### src/rtl/cavlc_pkg.sv
// cavlc_pkg: shared CAVLC state encoding and coefficient/level width constants
package cavlc_pkg;
  localparam int TC_W        = 5;
  localparam int MAX_COEFF   = 16;
  localparam int LEVEL_W_DEF = 16;
  typedef enum logic [1:0] {IDLE, EMIT, FIN} t1_state_e;
endpackage

### src/rtl/cavlc_trailing_ones.sv
// cavlc_trailing_ones: emits trailing-one sign levels after coeff_token; CAVLC_T1_CHECK_EN enables illegal-token flagging
module cavlc_trailing_ones
  import cavlc_pkg::*;
#(
  parameter int LEVEL_W = LEVEL_W_DEF
) (
  input  logic                      Clk,
  input  logic                      Rst_n,
  input  logic                      TokenValid,
  output logic                      TokenReady,
  input  logic [TC_W-1:0]           TotalCoeff,
  input  logic [1:0]                TrailingOnes,
  input  logic [2:0]                Bits,
  output logic                      Consume,
  output logic [1:0]                ConsumeLen,
  output logic                      LevelValid,
  input  logic                      LevelReady,
  output logic signed [LEVEL_W-1:0] Level,
  output logic [3:0]                LevelIdx,
  output logic                      Done,
  output logic [TC_W-1:0]           Remaining,
  output logic                      SuffixLenInit,
  output logic                      Err
);
  localparam logic [LEVEL_W-1:0] POS = LEVEL_W'(1);
  localparam logic [LEVEL_W-1:0] NEG = '1;
  t1_state_e  state;
  logic [1:0] t1, nk;
  logic [2:0] bits;
  logic       accept, bad;
  assign TokenReady = state == IDLE;
  assign accept     = TokenValid && TokenReady;
  assign nk         = LevelIdx[1:0] + 2'd1;
`ifdef CAVLC_T1_CHECK_EN
  assign bad = ({3'b0, TrailingOnes} > TotalCoeff) || (TotalCoeff > TC_W'(MAX_COEFF));
`else
  assign bad = 1'b0;
`endif
  always_ff @(posedge Clk) begin
    if (!Rst_n) begin
      state         <= IDLE;
      t1            <= '0;
      bits          <= '0;
      Consume       <= 1'b0;
      ConsumeLen    <= '0;
      LevelValid    <= 1'b0;
      Level         <= '0;
      LevelIdx      <= '0;
      Done          <= 1'b0;
      Remaining     <= '0;
      SuffixLenInit <= 1'b0;
      Err           <= 1'b0;
    end else begin
      Consume <= 1'b0;
      Done    <= 1'b0;
      case (state)
        IDLE: begin
          if (accept && bad) Err <= 1'b1;
          else if (accept) begin
            t1            <= TrailingOnes;
            bits          <= Bits;
            Consume       <= TrailingOnes != 2'd0;
            ConsumeLen    <= TrailingOnes;
            LevelValid    <= TrailingOnes != 2'd0;
            Level         <= Bits[2] ? NEG : POS;
            LevelIdx      <= '0;
            Done          <= TrailingOnes == 2'd0;
            Remaining     <= TotalCoeff - {3'b0, TrailingOnes};
            SuffixLenInit <= (TotalCoeff > 5'd10) && (TrailingOnes < 2'd3);
            state         <= TrailingOnes != 2'd0 ? EMIT : FIN;
          end
        end
        EMIT: begin
          if (LevelReady && LevelIdx[1:0] == t1 - 2'd1) begin
            LevelValid <= 1'b0;
            Done       <= 1'b1;
            state      <= FIN;
          end else if (LevelReady) begin
            LevelIdx <= {2'b0, nk};
            Level    <= bits[2'd2 - nk] ? NEG : POS;
          end
        end
        FIN:     state <= IDLE;
        default: state <= IDLE;
      endcase
    end
  end
endmodule

### config.mk
export PLATFORM = ihp-sg13g2
export DESIGN_NAME = cavlc_trailing_ones
export DESIGN_NICKNAME = d
export VERILOG_FILES = /design/src/rtl/cavlc_pkg.sv /design/src/rtl/cavlc_trailing_ones.sv
export SDC_FILE = /design/constraint.sdc
export NUM_CORES = 1
export LEC_CHECK = 0
export BUFFER_PORTS_ARGS = -buffer_cell sg13g2_buf_2
export CORE_MARGIN = 22
export CORE_UTILIZATION = 49
export CTS_CLUSTER_SIZE = 4
export DETAILED_ROUTE_END_ITERATION = 8
export GPL_TIMING_DRIVEN = 1
export HOLD_SLACK_MARGIN = 0.1
export PLACE_DENSITY_LB_ADDON = 0.08
export SLEW_MARGIN = 20
export SYNTH_ARGS = -nofsm -noshare
export SYNTH_HDL_FRONTEND = slang
export SYNTH_SLANG_ARGS = --single-unit
### constraint.sdc
create_clock -name Clk -period 1.4 [get_ports Clk]
set_clock_uncertainty 0.1 [all_clocks]
set_input_delay 0.14 -clock Clk [delete_from_list [all_inputs] [get_ports Clk]]
set_output_delay 0.14 -clock Clk [all_outputs]
set_load 0.02 [all_outputs]
## After elaboration in Yosys (flattened, before gate mapping)

Index checks and enable logic that the tools add are counted.

| word-level totals | value |
|---|---|
| output and inout bits | 33 |
| input bits | 14 |
| logic and storage cells | 57 |
| register bits after elaboration | 36 |

| operators by class | value |
|---|---|
| reduce and logical (&&, ||, !) cells | 12 |
| magnitude comparators | 3 |
| add/subtract/negate cells | 4 |
| mux-type cells | 22 |
| eq/ne operators | 6 |

Operators with widths:

| cell | number |
|---|---|
| $mux W16 | 5 |
| $pmux W16 S2 | 1 |
| $mux W4 | 3 |
| $pmux W4 S2 | 1 |
| $mux W2 | 3 |
| $ne A2 B2 Y1 const B | 3 |
| $reduce_and A3 Y1 | 2 |
| $gt A5 B4 Y1 const B | 1 |
| $mux W1 | 5 |
| $sub A5 B2 Y5 | 1 |
| $logic_not A2 Y1 | 2 |
| $pmux W1 S2 | 2 |
| $pmux W2 S2 | 1 |
| $reduce_and A2 Y1 | 2 |
| $reduce_and A4 Y1 | 1 |
| $reduce_bool A2 Y1 | 2 |
| $logic_and A1 B1 Y1 | 3 |
| $lt A2 B3 Y1 const B | 1 |
| $add A2 B1 Y2 const B | 1 |
| $bmux W1 S2 | 1 |
| $eq A2 B1 Y1 const B | 1 |
| $eq A2 B2 Y1 | 1 |
| $lt A2 B2 Y1 const B | 1 |
| $ne A2 B1 Y1 const B | 1 |
| other kinds (2) | 2 |

## Depth between registers and ports, before layout

Gate-level depths: netlist of run 1.

| depth | value |
|---|---|
| depth in word-level cells | 8 |
| depth in mapped cells | 6 |
| depth with buffers taken out | 5 |

## Worst setup path after synthesis of run 1

Ideal clock, no wire load.

| timing | value |
|---|---|
| kind | register to register |
| from | register LevelIdx[1] |
| to | register Level[14] |
| arrival time | 936 ps |
| data required time | 1174 ps |
| stages on the path, launching flop included | 6 |
| path slack | 238 ps |
| library setup time | 126 ps |
| clock period less this slack | 1162 ps |
| path buffers | 0 |
| cells stage by stage | dfrbpq_1 xor2_1 mux2_2 o21ai_1 nand2b_1 a21oi_1 |

| on the way | value |
|---|---|
| longest elaborated chain between the ends | 8 |
| elaborated cells on any way between the ends | 12 |
| classes of those cells | add/sub: 2; eq/ne: 2; mux: 6; reduce/logical: 2 |

Ends and longest elaborated chain:

| what | RTL line | text |
|---|---|---|
| from (decl) | cavlc_trailing_ones.sv:19 | `output logic [3:0] LevelIdx,` |
| from (signal assigned) | cavlc_trailing_ones.sv:79 | `LevelIdx <= {2'b0, nk};` |
| $add A2 B1 Y2 | cavlc_trailing_ones.sv:33 | `assign nk = LevelIdx[1:0] + 2'd1;` |
| $sub A2 B2 Y2 | cavlc_trailing_ones.sv:80 | `Level <= bits[2'd2 - nk] ? NEG : POS;` |
| $bmux W1 S2 | cavlc_trailing_ones.sv:80 |  |
| $mux W1 (implied by the code) | cavlc_trailing_ones.sv:80 |  |
| $mux W16 | cavlc_trailing_ones.sv:80 |  |
| $mux W16 | cavlc_trailing_ones.sv:78 | `end else if (LevelReady) begin` |
| $mux W16 | cavlc_trailing_ones.sv:74 | `if (LevelReady && LevelIdx[1:0] == t1 - 2'd1) begin` |
| $pmux W16 S2 | cavlc_trailing_ones.sv:56 | `case (state)` |
| to (signal assigned) | cavlc_trailing_ones.sv:65 | `Level <= Bits[2] ? NEG : POS;` |
| to (signal assigned) | cavlc_trailing_ones.sv:80 |  |
| to (decl) | cavlc_trailing_ones.sv:18 | `output logic signed [LEVEL_W-1:0] Level,` |

Several ways; a longest one is shown, not always the timed one. The select of a mux whose other input is x is not followed.
A chain may end at the register's enable or synchronous reset.

## Worst setup path in the final report of run 1

| timing | value |
|---|---|
| from | input TrailingOnes[0] |
| to | register Remaining[4] |

| on the way | value |
|---|---|
| longest elaborated chain between the ends | 1 |

Ends and longest elaborated chain:

| what | RTL line | text |
|---|---|---|
| from (decl) | cavlc_trailing_ones.sv:12 | `input logic [1:0] TrailingOnes,` |
| $sub A5 B2 Y5 | cavlc_trailing_ones.sv:68 | `Remaining <= TotalCoeff - {3'b0, TrailingOnes};` |
| to (signal assigned) | cavlc_trailing_ones.sv:68 |  |
| to (decl) | cavlc_trailing_ones.sv:21 | `output logic [TC_W-1:0] Remaining,` |

No other way between the ends.

==> flow_metrics.tcl, run 1 <==
set metrics [dict create \
    core_um2 3832 \
    fillers 190 \
    netlist_top_cells_count "dfrbpq_1 (20), buf_1 (19), a21oi_1 (16), nand2_1 (16), o21ai_1 (8)" \
    synth_cell_type_count 27 \
    cts_max_path_buffers 2 \
    cp_slowest_stage_delay_ns 0.35 \
    power_leakage_uw 0.09097 \
    fp.dieW_um 107.4 \
    worstMarginPinSlew_ns 0.2020 \
    cts_sinks 20 \
    place_congestion 0.5624 \
    use_metal2_pct 13.87 \
    firstDrtPassIters 4 \
    pwr-share-clk_pct 14.9 \
    drt-total-wl_mm 4.257 \
    drc 0 \
    fmaxAchievable_mhz 779.2 \
    synth_seq_cells 20 \
    whs_path_depth 4 \
    p_comb_share_pct 19.1 \
    synth_warnings 1 \
    synth_compound_area_share_pct 12.33 \
    area_growth_pct 32.75 \
    synth_comb_area_leader "simple AND/OR/NAND/NOR gates" \
    path_max_fanout 5 \
    arrival_ns 1.26 \
    hpwl_mm 3.392 \
    clockRootBuffer "buf_2" \
    drt_iter0_drc 47 \
    clk_pin_slew_ns 0.06 \
    synth_cells 131 \
    cts_tree "built" \
    postSynthAreaPerCell_um2 15.06 \
    drv_cap 0 \
    worst_hold_path_type "input port to flip-flop" \
    yosysMostFrequentCell "dfrbpq_1" \
    finalSetupViolCount 0 \
    synth_mux_area_share_pct 1.932 \
    nWellTaps 0 \
    ios 47 \
    cts_repair_resize_count 0 \
    synthDominantCellAreaShare_pct 49.68 \
    synth_seq_area_share_pct 49.68 \
    r2r_setup_slack_ns 0.17 \
    drv_fanout 0 \
    synthFlopType "dfrbpq_1" \
    antennaDiodeCount 0 \
    grt_pass1_vias 981 \
    global_route.usage.metal4_pct 0 \
    worstSetupPathType "input port to flip-flop" \
    io_buffers 43 \
    outcome "finished clean" \
    top_usage_layer "Metal2" \
    end_kind "flip-flop" \
    grt_util_all_layers_pct 5.403 \
    clk_latency_ns 0.19 \
    grt_use_metal3_pct 8.450 \
    switching_share_pct 21.53 \
    grt_pass1_wl_mm 6.530 \
    finalMaxSlewViolations 0 \
    final.setup.tns_ns 0 \
    p_int_uw 990.9 \
    fin_crit_sh_pct 91.67 \
    hp-start "TokenValid" \
    rr_startpoint "LevelIdx[1]" \
    initial_utilization_pct 51.47 \
    die_area_um2 11540 \
    grt_max_degree 9 \
    routed-via-count 947 \
    grt_antenna_before_repair 0 \
    cts_buffers 5 \
    synthTopCellsByArea "dfrbpq_1 (50%), a21oi_1 (7.4%), buf_1 (7.0%), nand2_1 (5.9%), o21ai_1 (3.7%)" \
    r2r_cells 5 \
    holdPathEnd "LevelValid" \
    post-place-ws_ns 0.1826 \
    vdd_drop_max_mv 4.029 \
    p_sw_uw 271.9 \
    num_rows 16 \
    htreeDepth 2 \
    synthSimpleGateAreaFrac_pct 21.90 \
    die_h_um 107.4 \
    grt_remaining_overflow 0 \
    period_needed_ns 1.283 \
    start_kind "input port" \
    power_density_nw_per_um2 482.4 \
    hold_viol_final 0 \
    synth_top_cell_by_area "dfrbpq_1" \
    timing.rr.end "Level[14]" \
    rsz0062_at_grt "false" \
    worst_path_max_delay_cell "dlygate4sd3_1" \
    avgViaCountPerCell 4.832 \
    nets 212 \
    finalWorstSetupSlack_ns 0.1166 \
    drive_gt1_share_pct 26.02 \
    path_cells "dlygate4sd3_1 > buf_2 > nor2b_1 > o21ai_1 > nor3_1 > xnor2_1 > a21oi_1" \
    p_seq_share_pct 66.0 \
    synth_xor_area_share_pct 4.416 \
    wl_per_cell_um 21.72 \
    ant_nets 0 \
    worstPathRequired_ns 1.37 \
    syn_area_um2 1972 \
    max_slew_margin_pct 91.94 \
]
-- stage by stage --
stage	area [um2]	power, uW	hold slack (ns)	cells	util, %
global route	2618	1316	0.1249	196	68.32
detailed placement	2410	1072	0.1911	181	62.88
CTS	2618	1272	0.1208	196	68.32
finish	2618	1263	0.1322	196	68.32
global placement	2410	1067	0.1850	181	62.88
floorplan	2125	989.3	0.1246	152	-
-- layout make-up --
class                      instances  area (um2)  share of cell area (%)
multi-input combinational         84       800.2                   30.56
timing repair buffer              60       604.2                   23.08
tie                               23       166.9                   6.376
sequential                        20       979.8                   37.42
inverter                           4       21.77                  0.8316
clock buffer                       5       45.36                   1.733
-- metal layers --
metal / vias to the layer above / wire length, um
Metal1: 541 / -
Metal2: 398 / 2328
Metal3: 8 / 1906
Metal4: 0 / 22
Metal5: - / 0
-- critical path: cells and delay by family --
family                    cells  cell delay, ns
buffers and inverters         2            0.45
xor gates and xnor gates      1            0.12
AOI/OAI and AO/OA             2            0.23
and+or+nand+nor               2            0.32
-- repair_timing --
| action | CTS | global route |
|---|---|---|
| setup buffers | 0 | 0 |
| hold buffers | 10 | 0 |
| setup endpoints to repair | 0 | 0 |
| endpoints found under the hold margin | 11 | 0 |
-- cell families after synthesis --
group	count (synthesis)
buffers and inverters	25
other	2
XOR/XNOR	6
multiplexers	2
flip-flops	20
AND/OR/NAND/NOR	50
AO/OA/AOI/OAI	26
-- power by group through the flow --
stage	Clock [uW]	Combinational, uW	Sequential [uW]
after floorplan	0	127	863
after global routing	216	265	836
after global placement	0	222	845
after CTS	195	243	834
after detailed placement	0	225	847
final	188	242	834
-- worst max path at each step --
stage                               start      endpoint  slack, ns
after floorplan               LevelIdx[1]     Level[14]       0.24
after global placement        LevelIdx[1]     Level[14]       0.26
after detailed placement      LevelIdx[1]     Level[14]       0.18
after CTS                 TrailingOnes[0]  Remaining[4]       0.13
after global routing      TrailingOnes[0]  Remaining[4]       0.04
final                     TrailingOnes[0]  Remaining[4]       0.12
-- layout by cell type (no fill, tap or decap), types with 5 or more instances in the layout --
cell type      Yosys  layout
buf_1             19       7
nand2b_1           6       6
tiehi              1      20
a21oi_1           16      16
dfrbpq_1          20      20
nor2b_1            5       5
buf_2              2      48
nor2_1             5       5
o21ai_1            8       8
dlygate4sd3_1      0      10
nand3_1            5       5
nand2_1           16      16
-- sequential cells by signal, summed over array words and instances, names as in the netlist --
signal and flops:
LevelValid 1, Done 1, bits 3, LevelIdx 2, t1 2, Consume 1, SuffixLenInit 1, Level 2
Remaining 5, state 2
(Power assumes the default switching activity.)
==> run 2, diff against run 1 <==
Settings changed: ABC_AREA from default to 1, CORE_MARGIN 22 to default, CORE_UTILIZATION 49 to 50.
==> run 2 against run 1 <==
Synthesized area grew 5.7%. Global-route usage grew 1.6 points. Register-to-register slack gained 0.03 ns.
==> flow_metrics.tcl, run 2 <==
set metrics [dict create \
    final.setup.tns_ns 0 \
    clockRootBuffer "buf_2" \
    wl_per_cell_um 20.36 \
    cts_sinks 20 \
    largest_register_ffs 5 \
    drt_iter0_drc 83 \
    nets 239 \
    synthFlopType "dfrbpq_1" \
    hold_viol_final 0 \
    vdd_drop_max_mv 4.535 \
    crit_family "buffers and inverters" \
    core_um2 3861 \
    max_slew_margin_pct 93.70 \
    synth_top_cell_by_area "dfrbpq_1" \
    fmaxAchievable_mhz 762.5 \
    cts_repair_resize_count 0 \
    finalMaxSlewViolations 0 \
    fp.dieW_um 99.57 \
    nWellTaps 0 \
    clk_pin_slew_ns 0.07 \
    io_buffers 43 \
    path_cells "dlygate4sd3_1 > buf_2 > buf_1 > o21ai_1 > a21oi_1 > dlygate4sd3_1" \
    ant_nets 0 \
    outcome "finished clean" \
    yosysMostFrequentCell "nand2_1" \
    hpwl_mm 3.551 \
    largestRegisters "Remaining x5, bits x3" \
    layout_commonest_cell "buf_2" \
    postSynthAreaPerCell_um2 13.45 \
    cts_buffers 5 \
    start_kind "input port" \
    num_rows 16 \
    worstPathRequired_ns 1.38 \
    grt_util_all_layers_pct 6.968 \
    design_area_um2 2774 \
    htreeDepth 2 \
    clk_latency_ns 0.19 \
    die_area_um2 9914 \
    firstDrtPassIters 4 \
    cts_max_path_buffers 2 \
    mostFrequentLayoutCells "buf_2 (48), nand2_1 (22), dfrbpq_1 (20), tiehi (20), nor2_1 (18)" \
    synth_seq_cells 20 \
    period_needed_ns 1.311 \
    crit_top_cell "dlygate4sd3_1" \
    drive_gt1_share_pct 25.56 \
    synth_cell_type_count 24 \
    die_h_um 99.57 \
    p_int_uw 1022 \
    grt_pass1_wl_mm 7.279 \
    path_max_fanout 6 \
    drv_cap 0 \
    worstSetupPathType "input port to flip-flop" \
    drc 0 \
    rsz0062_at_grt "false" \
    drv_fanout 0 \
    regMostFlops "Remaining" \
    worst_hold_path_type "input port to flip-flop" \
    netlist_top_cells_count "nand2_1 (22), dfrbpq_1 (20), buf_1 (18), nor2_1 (18)" \
    postCtsSetupBuffers 0 \
    r2r_setup_slack_ns 0.20 \
    area_growth_pct 33.07 \
    worst-path-buf-inv 4 \
    dpl_cell_area_um2 2517 \
    worstMarginPinSlew_ns 0.1581 \
    synthTopCellsByArea "dfrbpq_1 (47%), nand2_1 (7.7%), a21oi_1 (7.4%), buf_1 (6.3%), nor2_1 (6.3%)" \
    power_density_nw_per_um2 484.0 \
    p_seq_share_pct 63.1 \
    switching_share_pct 23.85 \
    synth_cells 155 \
    grt_max_degree 9 \
    antennaDiodeCount 0 \
    grt_pass1_vias 1162 \
    initial_utilization_pct 53.99 \
    drt-total-wl_mm 4.540 \
    arrival_ns 1.30 \
    syn_area_um2 2085 \
    place_congestion 0.4892 \
    ios 47 \
    cp_slowest_stage_delay_ns 0.38 \
    finalSetupViolCount 0 \
    end_kind "flip-flop" \
    grt_remaining_overflow 0 \
    synthDominantCellAreaShare_pct 47.00 \
    grt_antenna_before_repair 0 \
    synth_seq_area_share_pct 47.00 \
    cts_tree "built" \
    worst_path_max_delay_cell "dlygate4sd3_1" \
    p_comb_share_pct 22.7 \
    power_leakage_uw 0.08610 \
    routed-via-count 1135 \
    pwr-share-clk_pct 14.2 \
    p_sw_uw 320.2 \
    avgViaCountPerCell 5.090 \
    fin_crit_sh_pct 93.67 \
    synth_warnings 1 \
]
[run 2: cell types whose count changed after synthesis, moves of 4 or more]
cell	before	now
nor2_1	5	18
o21ai_1	8	12
inv_1	4	17
nor2b_1	5	1
nand2b_1	6	1
nand2_1	16	22
[run 2: metal layers]
layer | up-vias | GRT usage (%) | wire, um
Metal2 | 475 | 18.23 | 2362
Metal3 | 57 | 9.805 | 1861
Metal5 | - | 0 | 0
Metal1 | 603 | - | -
Metal4 | 0 | 1.010 | 316
[run 2: cell families (layout without fill, tap and decap cells)]
| family | Yosys count | count (layout) | synth area share [%] |
|---|---|---|---|
| buffers and inverters | 39 | 86 | 12.53 |
| other | 2 | 23 | 0.6963 |
| XOR/XNOR | 5 | 5 | 3.481 |
| flip-flops | 20 | 20 | 47.00 |
| AO/OA/AOI/OAI | 30 | 30 | 13.32 |
| AND/OR/NAND/NOR | 59 | 59 | 22.98 |
[run 2: what timing repair did]
action,in CTS,in global routing
setup endpoints to repair,0,0
hold buffers,13,0
hold endpoints to repair,10,0
[run 2: path summary, 6_finish.rpt]
path | from | cells past startpoint | endpoint
max | Rst_n | 6 | bits[2]
min | TotalCoeff[4] | 5 | Remaining[4]
max reg2reg | state[0] | 5 | bits[2]
min reg2reg | SuffixLenInit | 2 | SuffixLenInit
[run 2: final cells by class]
class	instances	area [um2]
tie	23	166.9
inverter	19	107.1
timing repair buffer	62	645.9
clock buffer	5	45.36
sequential	20	979.8
fill	182	1087
multi-input combinational	94	829.2
[run 2: stage by stage]
step           util [%]  std cells  setup WS, ns  hold WS (ns)  power (uW)
2_1_floorplan         -        176        0.3946        0.1271        1040
3_3_place_gp      65.18        205        0.3102        0.1829        1127
3_5_place_dp      65.18        205        0.2727        0.1849        1135
4_1_cts           71.85        223        0.1501        0.1048        1349
5_1_grt           71.85        223       0.07057        0.1069        1412
6_report          71.85        223       0.08857        0.1240        1343
[run 2: power by group through the flow]
stage | Clock, uW | Sequential (uW) | Combinational, uW
after floorplan | 0 | 880 | 160
after global placement | 0 | 858 | 269
after detailed placement | 0 | 860 | 276
after CTS | 199 | 847 | 303
after global routing | 227 | 848 | 337
final | 191 | 847 | 305
[run 2: worst reg2reg max path: stages (launching register included)]
cell and delay [ns]:
dfrbpq_1 0.20, nor2_2 0.08, nand2_2 0.14, o21ai_1 0.14, a21oi_1 0.06, dlygate4sd3_1 0.38
==> run 3, diff against run 2 <==
Settings changed: CELL_PAD_IN_SITES_DETAIL_PLACEMENT from default to 1, CELL_PAD_IN_SITES_GLOBAL_PLACEMENT from default to 1, CORE_ASPECT_RATIO from default to 1.4, CORE_UTILIZATION 50 to 37.
==> run 3 against run 2 <==
Register-to-register slack got worse by 0.05 ns. Critical path depth is the same. Cell area barely moved. Sequential share of layout area about the same. Worst hold slack lost 0.015 ns. Via count shrank 2.4%. Utilization fell by 21 points. First-iteration DRC count is 59% lower. Clock-buffer cell count is the same. Flip-flop and latch count stayed put. Global-route usage decreased by 0.92 points. Critical path type is now flip-flop to flip-flop. Largest power group unchanged.
==> flow_metrics.tcl, run 3 (synthesis gave the netlist of run 2 again) <==
set metrics [dict create \
    crit_family "buffers and inverters" \
    worst-path-buf-inv 2 \
    finalSetupViolCount 0 \
    cp_slowest_stage_delay_ns 0.40 \
    fp.dieW_um 98.44 \
    rsz0062_at_grt "false" \
    num_rows 23 \
    wl_per_cell_um 22.56 \
    drive_gt1_share_pct 26.01 \
    ant_nets 0 \
    clk_pin_slew_ns 0.04 \
    hold_viol_final 0 \
    drt-total-wl_mm 5.030 \
    core_um2 5467 \
    grt_max_degree 9 \
    cts_tree "built" \
    cts_buffers 5 \
    die_h_um 123.8 \
    final.setup.tns_ns 0 \
    nets 239 \
    metal2_length_mm 3.021 \
    path_cells "nor2_2 > nand2_2 > buf_2 > o21ai_1 > dlygate4sd3_1 > a21oi_1" \
    drv_cap 0 \
    wl_metal3_mm 1.933 \
    arrival_ns 1.22 \
    max_slew_margin_pct 92.93 \
    finalMaxSlewViolations 0 \
    fin_crit_sh_pct 89.49 \
    antennaDiodeCount 0 \
    cts_sinks 20 \
    grt_antenna_before_repair 0 \
    ios 47 \
    die_area_um2 12190 \
    start_kind "flip-flop" \
    mostFrequentLayoutCells "buf_2 (44), nand2_1 (22), dfrbpq_1 (20), tiehi (20), nor2_1 (18)" \
    clockRootBuffer "buf_4" \
    htreeDepth 2 \
    avgViaCountPerCell 4.969 \
    grt_pass1_vias 1184 \
    grt_util_all_layers_pct 6.046 \
    vdd_drop_max_mv 6.772 \
    io_buffers 43 \
    drv_fanout 0 \
    drc 0 \
    drt_iter0_drc 34 \
    largestRegisters "Remaining x5, bits x3" \
    area_growth_pct 33.16 \
    regMostFlops "Remaining" \
    grt_pass1_wl_mm 7.848 \
    wl_metal4_um 75 \
    nWellTaps 0 \
    path_max_fanout 8 \
    worstMarginPinSlew_ns 0.1773 \
    grt_remaining_overflow 0 \
    hpwl_mm 3.985 \
    power_leakage_uw 0.1592 \
    layout_commonest_cell "buf_2" \
    outcome "finished clean" \
    r2r_setup_slack_ns 0.15 \
    firstDrtPassIters 4 \
    clk_latency_ns 0.18 \
    largest_register_ffs 5 \
    worstPathRequired_ns 1.37 \
    cts_max_path_buffers 2 \
    worst_hold_path_type "input port to flip-flop" \
    initial_utilization_pct 38.13 \
    routed-via-count 1108 \
    period_needed_ns 1.253 \
    place_congestion 0.4931 \
    end_kind "flip-flop" \
    timing.hold.ws_ns 0.1090 \
    power_density_nw_per_um2 508.0 \
    worstSetupPathType "flip-flop to flip-flop" \
    worst_path_max_delay_cell "dlygate4sd3_1" \
    fmaxAchievable_mhz 798.1 \
]
[run 3: worst paths after layout]
| kind | from | end | cells past startpoint |
|---|---|---|---|
| hold reg to reg | Level[0] | Level[0] | 2 |
| hold / removal | TrailingOnes[1] | t1[1] | 3 |
| setup reg to reg | state[0] | bits[0] | 6 |
| setup / recovery | state[0] | bits[0] | 6 |
[run 3: tightest hold or removal path, delay by kind of cell]
family	cells	cell delay, ns
compound gates	2	0.14
buf+inv	1	0.08
[run 3: metal layers]
layer   vias up  share of wire, %  track usage, %
Metal3       15                38           8.333
Metal1      606                 -               -
Metal5        -                 0               0
Metal2      487                60           16.76
Metal4        0               1.5               0
[run 3: timing repair]
| item | 4_1_cts | 5_1_grt |
|---|---|---|
| setup endpoints to repair | 0 | 3 |
| hold buffers | 10 | 0 |
| resized for setup | 0 | 1 |
| hold endpoints to repair | 8 | 0 |
| setup buffers | 0 | 3 |
[run 3: report_power, final]
group          switching [uW]  internal (uW)  total (uW)
clock                     121            131         252
sequential               19.6            832         851
combinational             186            121         307
[run 3: cell type report]
class / count / area [um2]
clock buffer: 5 / 72.58
fill: 414 / 2691
timing repair buffer: 62 / 620.5
sequential: 20 / 979.8
inverter: 19 / 107.1
multi-input combinational: 94 / 829.2
tie: 23 / 166.9
[run 3: through the flow]
stage | total power, uW | instance area (um2) | utilization, % | setup slack, ns | cells
6_report | 1410 | 2776 | 50.78 | 0.1471 | 223
5_1_grt | 1481 | 2776 | 50.78 | 0.05260 | 223
4_1_cts | 1419 | 2752 | 50.35 | 0.06717 | 220
3_5_place_dp | 1142 | 2517 | 46.03 | 0.2871 | 205
3_3_place_gp | 1132 | 2517 | 46.03 | 0.3495 | 205
2_1_floorplan | 1040 | 2237 | - | 0.3946 | 176
